**src/rtl/onoff_pkg.sv**
```systemverilog
// Shared constants for the ON/OFF command driver.
//   - Controller-driver FSM state encodings (legacy 2-bit localparams).
//   - Controller output levels.
package onoff_pkg;

    // Driver FSM states
    localparam logic [1:0] IDLE  = 2'd0;
    localparam logic [1:0] DRIVE = 2'd1;
    localparam logic [1:0] WAIT  = 2'd2;

    // Controller output levels
    localparam logic OFF = 1'b0;
    localparam logic ON  = 1'b1;

endpackage

```
**src/rtl/onoff_cycle_counter.sv**
```systemverilog
// Loadable down-counter shared by the pulse (DRIVE) and timeout (WAIT) phases.
// Ports:
//   clk      in  clock, rising edge
//   reset    in  asynchronous, active-high; clears the count
//   load     in  load load_val (has priority over dec)
//   load_val in  value to load
//   dec      in  decrement by one (saturates at zero)
//   count    out current count (registered)
//   zero     out count == 0
module onoff_cycle_counter #(
    parameter int CNT_W = 4
) (
    input  logic             clk,
    input  logic             reset,
    input  logic             load,
    input  logic [CNT_W-1:0] load_val,
    input  logic             dec,
    output logic [CNT_W-1:0] count,
    output logic             zero
);

    // Count register: load wins over decrement; never wraps below zero
    always_ff @(posedge clk or posedge reset) begin
        if (reset) begin
            count <= {CNT_W{1'b0}};
        end else if (load) begin
            count <= load_val;
        end else if (dec && !zero) begin
            count <= count - {{(CNT_W-1){1'b0}}, 1'b1};
        end else begin
            count <= count;
        end
    end

    // Zero flag used by the FSM to end a phase
    assign zero = (count == {CNT_W{1'b0}});

endmodule

```
**src/rtl/onoff_cmd_driver.sv**
```systemverilog
// Command-side driver for a two-state ON/OFF Moore controller.
// Accepts ON/OFF requests (valid/ready), pulses A (a_on) or B (b_off),
// then watches the controller feedback (fsm_out) to confirm the move.
// Ports:
//   clk, reset      clock (rising) / asynchronous active-high reset
//   req_valid       request present
//   req_on          requested target (1 = ON, 0 = OFF)
//   req_ready       combinational, high only in IDLE
//   fsm_out         controller output feedback
//   a_on, b_off     registered pulses to controller A / B
//   busy            registered, high in DRIVE or WAIT
//   done, err       registered one-cycle completion / timeout pulses
module onoff_cmd_driver
    import onoff_pkg::*;
#(
    parameter int PULSE_CYCLES   = 1,
    parameter int TIMEOUT_CYCLES = 8,
    parameter int CNT_W          = 4
) (
    input  logic clk,
    input  logic reset,
    input  logic req_valid,
    input  logic req_on,
    output logic req_ready,
    input  logic fsm_out,
    output logic a_on,
    output logic b_off,
    output logic busy,
    output logic done,
    output logic err
);

    // The counter is loaded with (N-1), so N itself must fit in CNT_W bits.
    generate
        if (PULSE_CYCLES < 1 || TIMEOUT_CYCLES < 1 ||
            PULSE_CYCLES > (2**CNT_W) - 1 || TIMEOUT_CYCLES > (2**CNT_W) - 1) begin : g_bad_params
            $error("onoff_cmd_driver: PULSE_CYCLES/TIMEOUT_CYCLES must be >= 1 and fit in CNT_W bits");
        end
    endgenerate

    localparam logic [CNT_W-1:0] PULSE_LOAD   = CNT_W'(PULSE_CYCLES - 1);
    localparam logic [CNT_W-1:0] TIMEOUT_LOAD = CNT_W'(TIMEOUT_CYCLES - 1);

    logic [1:0]       state;
    logic             tgt;
    logic             accept;
    logic             cnt_load;
    logic             cnt_dec;
    logic [CNT_W-1:0] cnt_val;
    logic [CNT_W-1:0] cnt_count;
    logic             cnt_zero;

    assign req_ready = (state == IDLE);
    assign accept    = req_valid & req_ready;

    // Counter control: load on phase entry, decrement while a phase is running
    always_comb begin
        cnt_load = 1'b0;
        cnt_dec  = 1'b0;
        cnt_val  = {CNT_W{1'b0}};
        case (state)
            IDLE: begin
                if (accept && (fsm_out != req_on)) begin
                    cnt_load = 1'b1;
                    cnt_val  = PULSE_LOAD;
                end else begin
                    cnt_load = 1'b0;
                end
            end
            DRIVE: begin
                if (cnt_zero) begin
                    cnt_load = 1'b1;
                    cnt_val  = TIMEOUT_LOAD;
                end else begin
                    cnt_dec = 1'b1;
                end
            end
            WAIT: begin
                if (fsm_out != tgt) begin
                    cnt_dec = 1'b1;
                end else begin
                    cnt_dec = 1'b0;
                end
            end
            default: begin
                cnt_load = 1'b0;
            end
        endcase
    end

    onoff_cycle_counter #(
        .CNT_W (CNT_W)
    ) u_counter (
        .clk      (clk),
        .reset    (reset),
        .load     (cnt_load),
        .load_val (cnt_val),
        .dec      (cnt_dec),
        .count    (cnt_count),
        .zero     (cnt_zero)
    );

    // Main FSM and registered outputs; done/err default low so they pulse once
    always_ff @(posedge clk or posedge reset) begin
        if (reset) begin
            state <= IDLE;
            tgt   <= OFF;
            a_on  <= 1'b0;
            b_off <= 1'b0;
            busy  <= 1'b0;
            done  <= 1'b0;
            err   <= 1'b0;
        end else begin
            done <= 1'b0;
            err  <= 1'b0;
            case (state)
                IDLE: begin
                    if (accept) begin
                        tgt <= req_on;
                        if (fsm_out == req_on) begin
                            // Already there: confirm without pulsing the controller
                            done <= 1'b1;
                        end else begin
                            state <= DRIVE;
                            a_on  <= req_on;
                            b_off <= ~req_on;
                            busy  <= 1'b1;
                        end
                    end else begin
                        state <= IDLE;
                    end
                end
                DRIVE: begin
                    // Feedback is ignored here: the controller has not sampled A/B yet
                    if (cnt_zero) begin
                        a_on  <= 1'b0;
                        b_off <= 1'b0;
                        state <= WAIT;
                    end else begin
                        state <= DRIVE;
                    end
                end
                WAIT: begin
                    // A match wins over a timeout on the same edge
                    if (fsm_out == tgt) begin
                        state <= IDLE;
                        busy  <= 1'b0;
                        done  <= 1'b1;
                    end else if (cnt_zero) begin
                        state <= IDLE;
                        busy  <= 1'b0;
                        err   <= 1'b1;
                    end else begin
                        state <= WAIT;
                    end
                end
                default: begin
                    state <= IDLE;
                    a_on  <= 1'b0;
                    b_off <= 1'b0;
                    busy  <= 1'b0;
                end
            endcase
        end
    end

endmodule

```
**config.mk**
```make
export PLATFORM = asap7
export DESIGN_NAME = onoff_cmd_driver
export DESIGN_NICKNAME = d
export VERILOG_FILES = /design/src/rtl/onoff_pkg.sv /design/src/rtl/onoff_cycle_counter.sv /design/src/rtl/onoff_cmd_driver.sv
export SDC_FILE = /design/constraint.sdc
export NUM_CORES = 1
export LEC_CHECK = 0
export BUFFER_PORTS_ARGS = -buffer_cell BUFx2_ASAP7_75t_R
export CAP_MARGIN = 15
export CELL_PAD_IN_SITES_DETAIL_PLACEMENT = 2
export CELL_PAD_IN_SITES_GLOBAL_PLACEMENT = 2
export CORE_ASPECT_RATIO = 0.9
export CORE_MARGIN = 0.5
export CORE_UTILIZATION = 40
export CORNER = BC
export CTS_CLUSTER_SIZE = 8
export DETAILED_ROUTE_END_ITERATION = 10
export PLACE_DENSITY = 0.9
export SYNTH_ARGS = -nofsm -noshare
export SYNTH_HDL_FRONTEND = slang
export SYNTH_SLANG_ARGS = --single-unit
```
**constraint.sdc**
```tcl
# times in ps, capacitances in fF
create_clock -name clk -period 223 [get_ports clk]
set_input_delay 33.45 -clock clk [delete_from_list [all_inputs] [get_ports clk]]
set_output_delay 33.45 -clock clk [all_outputs]
set_load 2 [all_outputs]
```
==> results of run 1 <==
==> cells in the mapped netlist, types with 2 or more instances <==
cell / number / area (µm²)
INVx1: 13 / 0.569
DFFASRHQNx1: 12 / 4.55
AND2x2: 7 / 0.612
NAND2x1: 5 / 0.437
AO21x1: 4 / 0.350
OA21x2: 4 / 0.408
OAI21x1: 2 / 0.233
OAI22x1: 2 / 0.292
XOR2x2: 2 / 0.321
==> layer usage <==
layer | up-vias | wire length (µm) | global-route usage
M1 | 267 | - | -
M2 | 393 | 73 | 0.141
M3 | 25 | 104 | 0.147
M4 | 10 | 8 | 0.0202
M5 | 0 | 5 | 0.0295
M6 | 0 | 0 | 0
M7 | - | 0 | 0
==> power breakdown <==
part           total (mW)  leakage [nW]  switching, mW  internal (mW)
logic               0.255          4.23          0.127          0.128
clock network      0.0665         0.283         0.0284         0.0382
registers           0.154          1.32         0.0380          0.116
total               0.475          5.84          0.193          0.282
==> worst max-delay path: stages, from the launching register on <==
cell and delay, ps:
DFFASRHQNx1 64, AND3x4 35, NAND2x1 26, AND2x2 22
AO21x2 14
==> worst min-delay path by stage <==
stage / depth (start not counted) / startpoint / slack (ps) / to
after floorplan: 1 / reset / 35 / a_on$_DFFE_PP0P_
after global placement: 1 / u_counter.count[3]$_DFFE_PP0P_ / 38 / u_counter.count[3]$_DFFE_PP0P_
after detailed placement: 1 / u_counter.count[3]$_DFFE_PP0P_ / 38 / u_counter.count[3]$_DFFE_PP0P_
after CTS: 2 / reset / 17 / b_off$_DFFE_PP0P_
after global routing: 2 / reset / 17 / done$_DFF_PP0_
final: 2 / reset / 15 / done$_DFF_PP0_
==> state kept, by name (all words and copies together) (netlist names) <==
register / cells
a_on: 1
b_off: 1
busy: 1
tgt: 1
done: 1
err: 1
u_counter.count: 4
state: 2
==> cells in the final DEF (no fill, tap or decap) <==
cell type | synthesis | final
INVx1 | 13 | 13
BUFx2 | 0 | 13
DFFASRHQNx1 | 12 | 12
TIEHIx1 | 1 | 12
AND2x2 | 7 | 7
NAND2x1 | 5 | 5
AO21x1 | 4 | 4
OA21x2 | 4 | 4
XOR2x2 | 2 | 2
OAI21x1 | 2 | 2
OAI22x1 | 2 | 2
INVx2 | 1 | 1
AND4x1 | 1 | 1
OR4x2 | 1 | 1
AOI21x1 | 1 | 1
AND3x4 | 1 | 1
AO211x2 | 1 | 1
AND2x4 | 1 | 1
XNOR2x2 | 1 | 1
NOR3x1 | 1 | 1
OR4x1 | 1 | 1
OR3x1 | 1 | 1
AOI211x1 | 1 | 1
AOI22x1 | 1 | 1
AO21x2 | 1 | 1
AO221x1 | 1 | 1
AO221x2 | 1 | 1
AND3x1 | 1 | 1
BUFx8 | 0 | 1
==> metrics by stage <==
stage	cells	area (µm²)	setup slack, ps	power [mW]	utilization
6_report	128	12.7	47.9	0.475	0.529
4_1_cts	128	12.7	48.9	0.477	0.529
3_5_place_dp	124	12.3	52.0	0.411	0.512
5_1_grt	128	12.7	44.6	0.493	0.529
2_1_floorplan	81	10.7	72.1	0.373	-
3_3_place_gp	124	12.3	55.8	0.408	0.512
==> kinds of logic after synthesis <==
group / share of synthesized area
AND/OR/NAND/NOR: 0.201
flip-flops: 0.446
AO/OA/AOI/OAI: 0.231
XOR/XNOR: 0.0471
other: 0.00429
buffers and inverters: 0.0700
==> final cells by class <==
type | instances | area [µm²]
Tap cell | 34 | 0.991
Inverter | 14 | 0.627
Tie cell | 12 | 0.525
Sequential cell | 12 | 4.55
Multi-Input combinational cell | 42 | 4.90
Clock buffer | 4 | 0.394
Fill cell | 170 | 11.3
Timing Repair Buffer | 10 | 0.729
==> flow_summary.toml, run 1 <==
[placement]
gp_congestion = 0.497
hpwl_um = 153
io_buffers = 10

[drt]
drtIter0Drc = 3
dr.pass1.iters = 4
ant_nets = 0
drc = 0
wire_per_inst_um = 1.50
vias = 695
viasPerCell = 5.43
routed_wl_um = 192

[timing]
drv_slew = 0
rsz0062_at_grt = "false"
hold_slack_ps = 15.3
period_minus_slack_ps = 175
fmax_mhz = 5710
setup_violations = 0
tightest_slew_ps = 73.6
fin_skew_ps = 2.51
finalHoldViolations = 0
setup_tns_ps = 0
slew_headroom = 0.770
min_period_over_period = 0.785

[yosys]
avgSynthCellArea_um2 = 0.146
synth_cell_types = 28
synth_ff_type = "DFFASRHQNx1"
yosysSeqAreaShare = 0.446
synth_warnings = 1
async_reset_ff_frac = 1.00
yosys_register_bits = 12
netlist_area_um2 = 10.2
synthCells = 70

[worst_setup_path]
arrival_ps = 194
r2r_end = "u_counter.count[0]$_DFFE_PP0P_"
worstReg2RegStart = "state[1]$_DFFE_PP0P_"
r2r_slack_ps = 48
crit_end = "u_counter.count[0]$_DFFE_PP0P_"
path_class = "flop to flop"
rr_worst_depth = 4
startpoint = "state[1]$_DFFE_PP0P_"
required_ps = 241
worst_setup_path_end_kind = "flop"
start_kind = "flop"
cp_max_fo = 8

[floorplan]
die_h_um = 5.79
core_um2 = 24.0
pin_count = 11
die_x_um = 6.32
placement_rows = 17
initial_utilization = 0.425
dieArea_um2 = 36.6

[clocking]
ctsHoldBuffers = 0
cts_tree = "built"
numCtsBuffers = 3
clock-root-buffer = "BUFx2"
cts_setup_buffers = 0
numClockSinks = 12
clockBufferDepth = 2
htree_num_levels = 1
cts.clk_slew.worst_paths_ps = 18
cts_resized = 0
clk_latency_ps = 31

[cells_and_area]
syn_to_final_growth_pct = 24.6
fin_nets = 100
layout-drive-gt1-share = 0.372
antenna_cells = 0

[power_and_ir_drop]
ir_drop_mv = 11.7
p_leak_nw = 5.84
power_density_nw_per_um2 = 37400

[run]
cap_viol_max_count = 0

[grt]
grt_pass1_wl_um = 314
overflow = 0
track_usage = 0.0690
grt_max_degree = 13
grt_pass1_vias = 705

[worst_hold_path]
min_path_type = "input pin to async pin"

[run_status]
outcome = "finished, final reports clean"
Note: power is estimated with default switching activity, not from simulation.
==> inputs of run 2 (changes only) <==
CORE_UTILIZATION = 34   (was 40)
PLACE_DENSITY = 0.82   (was 0.9)
clock period = 155 ps   (was 223 ps; I/O delays follow)
==> flow_summary.toml, run 2 (same netlist as run 1, synthesis figures left out) <==
[cells_and_area]
fin_nets = 114
largest_reg_flops = 4
fin_area_um2 = 14.1
reg_top3 = "u_counter.count (4), state (2)"
layout-drive-gt1-share = 0.458
top_register = "u_counter.count"
syn_to_final_growth_pct = 37.7
antenna_cells = 0
layout_common_cells = "13 x INVx1, 13 x BUFx2, 12 x DFFASRHQNx1, 12 x TIEHIx1, 12 x BUFx3"

[worst_setup_path]
crit_path_cell_trace = "XOR2x2 > OR4x2 > AOI21x1 > AO21x2"
path_class = "flop to flop"
cp_max_fo = 5
start_kind = "flop"
required_ps = 172
worst_setup_path_end_kind = "flop"
arrival_ps = 170
critical_path.slowest_cell = "DFFASRHQNx1"
path_buf_inv = 0
crit_family = "flip-flops"
slowest_delay_ps = 45

[grt]
use_m3 = 0.146
use_m2 = 0.151
track_usage = 0.0699
grt_pass1_vias = 776
busiest_layer = "M2"
grt_pass1_wl_um = 338
grt_max_degree = 13
overflow = 0
use_m4 = 0.0158

[clocking]
ctsHoldBuffers = 0
cts_tree = "built"
numCtsBuffers = 3
clock-root-buffer = "BUFx2"
clockBufferDepth = 2
htree_num_levels = 1
clk_latency_ps = 30
numClockSinks = 12
cts.clk_slew.worst_paths_ps = 16

[placement]
gp_congestion = 0.471
io_buffers = 10
dpl-instance-area_um2 = 13.2
hpwl_um = 160

[drt]
wire_per_inst_um = 1.48
drtIter0Drc = 21
routed_wl_um = 214
ant_nets = 0
vias = 777
dr.pass1.iters = 2
drc = 0
viasPerCell = 5.36

[power_and_ir_drop]
finalPower_mw = 0.758
power_density_nw_per_um2 = 54000
p_leak_nw = 7.11
ir_drop_mv = 19.4

[timing]
rsz0062_at_grt = "true"
min_period_over_period = 0.988
slew_headroom = 0.778
fmax_mhz = 6530
period_minus_slack_ps = 153
setup_violations = 0
fin_skew_ps = 1.93
tightest_slew_ps = 71.2
finalHoldViolations = 0
drv_slew = 0

[floorplan]
die_h_um = 6.20
dieArea_um2 = 42.0
placement_rows = 19
die_x_um = 6.78
pin_count = 11
core_um2 = 29.4
initial_utilization = 0.348

[run]
cap_viol_max_count = 0

[worst_hold_path]
min_path_type = "input pin to async pin"

[run_status]
outcome = "finished, final reports clean"
## run 2: cell types whose count changed in the layout (fill, tap and decap cells not counted)
cell and delta:
BUFx6f +2, BUFx3 +12, BUFx8 -1, NAND2x1 -1, NAND2x2 +1
## run 2: final cells by class
type / count / area, µm²
flip-flops and latches: 12 / 4.55
multi-input cells: 42 / 4.96
fillers: 201 / 15.3
clock buffers: 3 / 0.219
well taps: 38 / 1.11
repair buffers: 24 / 2.07
tie cells: 12 / 0.525
inverters: 14 / 0.627
## run 2: worst paths after layout
kind,start,endpoint,slack [ps],cells past startpoint
max in group asynchronous,reset,u_counter.count[1]$_DFFE_PP0P_,135,2
setup reg to reg,tgt$_DFFE_PP0P_,u_counter.count[0]$_DFFE_PP0P_,2,4
hold reg to reg,u_counter.count[3]$_DFFE_PP0P_,u_counter.count[3]$_DFFE_PP0P_,40,1
setup / recovery,tgt$_DFFE_PP0P_,u_counter.count[0]$_DFFE_PP0P_,2,4
hold / removal,reset,state[0]$_DFFE_PP0P_,6,2
min in group clk,req_on,b_off$_DFFE_PP0P_,16,3
## run 2: per-stage QoR
step	hold WS (ps)	cells	setup TNS (ps)	utilization	setup WS [ps]
final	6.29	145	0	0.479	1.93
after global routing	8.04	145	-3.73	0.479	-1.17
after CTS	7.50	139	0	0.457	0.335
after detailed placement	38.7	136	0	0.449	4.19
after global placement	38.4	136	0	0.449	5.98
after floorplan	24.3	81	0	-	4.11
## run 2: worst reg2reg max path, stage delays in order (launching register included)
cell	delay [ps]
DFFASRHQNx1	45
XOR2x2	25
OR4x2	40
AOI21x1	15
AO21x2	15
## run 2: what timing repair did
action,4_1_cts,5_1_grt
setup buffers,0,6
endpoints found under the hold margin,0,0
setup endpoints to repair,0,3
gates resized for setup,0,2
## run 2: power breakdown
group / total (mW) / switching [mW] / internal (mW)
Combinational: 0.493 / 0.227 / 0.266
Sequential: 0.202 / 0.0349 / 0.167
Clock: 0.0632 / 0.0370 / 0.0262
## run 2: layer usage
metal,share of wire,wire length [µm]
M7,0,0
M6,0,0
M5,0.037,8
M4,0.065,14
M3,0.51,109
M2,0.38,81
==> inputs of run 3 (changes only) <==
ABC_AREA = 1   (was default)
CORE_MARGIN = default   (was 0.5)
CORE_UTILIZATION = 33   (was 34)
PLACE_DENSITY = 0.81   (was 0.82)
==> flow_summary.toml, run 3 <==
[run_status]
outcome = "finished, final reports clean"

[yosys]
synth_comb_area_leader = "simple AND/OR/NAND/NOR gates"
synth_ff_type = "DFFASRHQNx1"
netlist_area_um2 = 10.3
synthAdderAreaFrac = 0
synthSimpleGateAreaFrac = 0.217
synthXorXnorAreaFrac = 0.0621
yosysTopAreaCell = "DFFASRHQNx1"
ys_top_cells_by_area = "DFFASRHQNx1 44%, OAI21x1 10%, NAND2x1 6.8%"
avgSynthCellArea_um2 = 0.142
synth_commonest_cells = "12 x DFFASRHQNx1, 9 x INVx1, 9 x OAI21x1, 8 x NAND2x1, 7 x NOR2x1"
async_reset_ff_frac = 1.00
synth_cell_types = 18
synth_compound_area_frac = 0.205
synthDominantCellAreaShare = 0.440
yosysSeqAreaShare = 0.440
synthCells = 73
yosysMostFrequentCell = "DFFASRHQNx1"
synth_warnings = 1
yosys_register_bits = 12

[drt]
drc = 0
routed_wl_um = 210
viasPerCell = 5.01
wire_per_inst_um = 1.45
vias = 727
wl_m2_um = 81
m4_length_um = 13
dr.pass1.iters = 2
ant_nets = 0
m3_length_um = 110
drtIter0Drc = 3

[grt]
grt_max_degree = 13
grt_pass1_vias = 726
track_usage = 0.0518
grt_pass1_wl_um = 352
overflow = 0

[timing]
tightest_slew_ps = 75.9
drv_slew = 0
period_minus_slack_ps = 152
min_period_over_period = 0.981
fmax_mhz = 6580
layout_setup_ws_ps = 2.97
setup_tns_ps = 0
setup_violations = 0
finalHoldViolations = 0
rsz0062_at_grt = "true"
fin_skew_ps = 1.83
slew_headroom = 0.763
hold_slack_ps = 7.47

[cells_and_area]
largest_reg_flops = 4
num-fill-cells = 206
reg_top3 = "u_counter.count (4), state (2)"
post-route-util = 0.469
ff_latch_area_um2 = 4.55
layout_common_cells = "12 x DFFASRHQNx1, 12 x TIEHIx1, 12 x BUFx2"
fin_area_um2 = 14.0
layout-drive-gt1-share = 0.383
instances_no_fill = 145
antenna_cells = 0
syn_to_final_growth_pct = 35.8
top_register = "u_counter.count"
multi_input_area_um2 = 5.18
fin_nets = 114

[clocking]
numClockSinks = 12
cts_tree = "built"
numCtsBuffers = 3
clock-root-buffer = "BUFx2"
cts.clk_slew.worst_paths_ps = 16
htree_num_levels = 1
clk_latency_ps = 30
clockBufferDepth = 2

[worst_setup_path]
cp_max_fo = 3
worst_setup_path_end_kind = "output port"
start_kind = "flop"
arrival_ps = 129
crit_path_cell_trace = "BUFx3 > AND2x4 > BUFx6f"
required_ps = 132
critical_path.slowest_cell = "DFFASRHQNx1"
path_buf_inv = 2
slowest_delay_ps = 51
crit_family = "flip-flops"
path_class = "flop to output port"

[power_and_ir_drop]
finalPower_mw = 0.794
ir_drop_mv = 22.1
p_leak_nw = 6.88
power_density_nw_per_um2 = 56600
p_switching_mw = 0.353
pwr-share-comb = 0.667
power_switching_share = 0.445
clock_power_share = 0.080
pwr-share-seq = 0.253
internal-power_mw = 0.441

[placement]
placedCellCount = 138
io_buffers = 10
hpwl_um = 173
gp_congestion = 0.458
dpl-instance-area_um2 = 13.2
dp_slack_ps = 1.88

[floorplan]
die_h_um = 7.31
core_um2 = 29.9
pin_count = 11
initial_utilization = 0.346
dieArea_um2 = 57.7
placement_rows = 19
die_x_um = 7.90

[worst_hold_path]
min_path_type = "input pin to async pin"

[run]
cap_viol_max_count = 0
run 3: cell types whose count changed after synthesis, moves of 2 or more:
cell     before  now
NOR2x1        0    7
OAI21x1       2    9
AND2x2        7    2
INVx1        13    9
INVx2         1    4
NAND2x1       5    8
OA21x2        4    1
AOI21x1       1    3
NAND2x2       0    2
NOR2x2        0    2
OAI22x1       2    0
run 3: metal layers:
metal	global-route usage	vias up	share of wire
M1	-	282	-
M2	0.111	418	0.39
M3	0.107	23	0.52
M4	0.0127	4	0.062
M5	0.0226	0	0.024
M6	0	0	0
M7	0	-	0
run 3: worst paths after layout:
check | from | end | slack, ps | cells past startpoint
worst max-delay path | state[0]$_DFFE_PP0P_ | req_ready | 3 | 3
worst min-delay path | reset | busy$_DFFE_PP0P_ | 7 | 2
worst max register to register | state[0]$_DFFE_PP0P_ | b_off$_DFFE_PP0P_ | 5 | 7
worst min register to register | a_on$_DFFE_PP0P_ | a_on$_DFFE_PP0P_ | 44 | 3
max in group asynchronous | reset | state[1]$_DFFE_PP0P_ | 133 | 2
min in group clk | req_on | tgt$_DFFE_PP0P_ | 11 | 2
run 3: repair_timing:
item / CTS / global route
endpoints found under the setup margin: 4 / 6
resized for setup: 3 / 4
pin swaps: 0 / 1
hold buffers: 0 / 0
setup buffers: 1 / 3
run 3: final cells by class:
type | instances | share of cell area
tap | 38 | 0.0789
clock buffer | 3 | 0.0156
tie | 12 | 0.0374
multi-input combinational | 46 | 0.369
inverter | 13 | 0.0457
sequential | 12 | 0.324
timing repair buffer | 21 | 0.130
run 3: worst reg2reg max path, stage delays in order, from the launching register on:
cell         delay [ps]
DFFASRHQNx1          51
BUFx3                20
NOR2x1               14
INVx2                10
NOR2x1               11
BUFx3                17
OAI21x1               9
OAI21x1               6
run 3: power by group through the flow:
stage	Combinational, mW	Sequential, mW	Clock [mW]
after floorplan	0.348	0.222	0
after global placement	0.458	0.211	0
after detailed placement	0.468	0.213	0
after CTS	0.489	0.209	0.0647
after global routing	0.554	0.204	0.0688
final	0.530	0.201	0.0636
run 3: cells by family after synthesis:
kind of cell / count (synthesis)
compound gates: 19
xor+xnor: 4
buf+inv: 14
flops: 12
other cells: 1
simple gates: 23
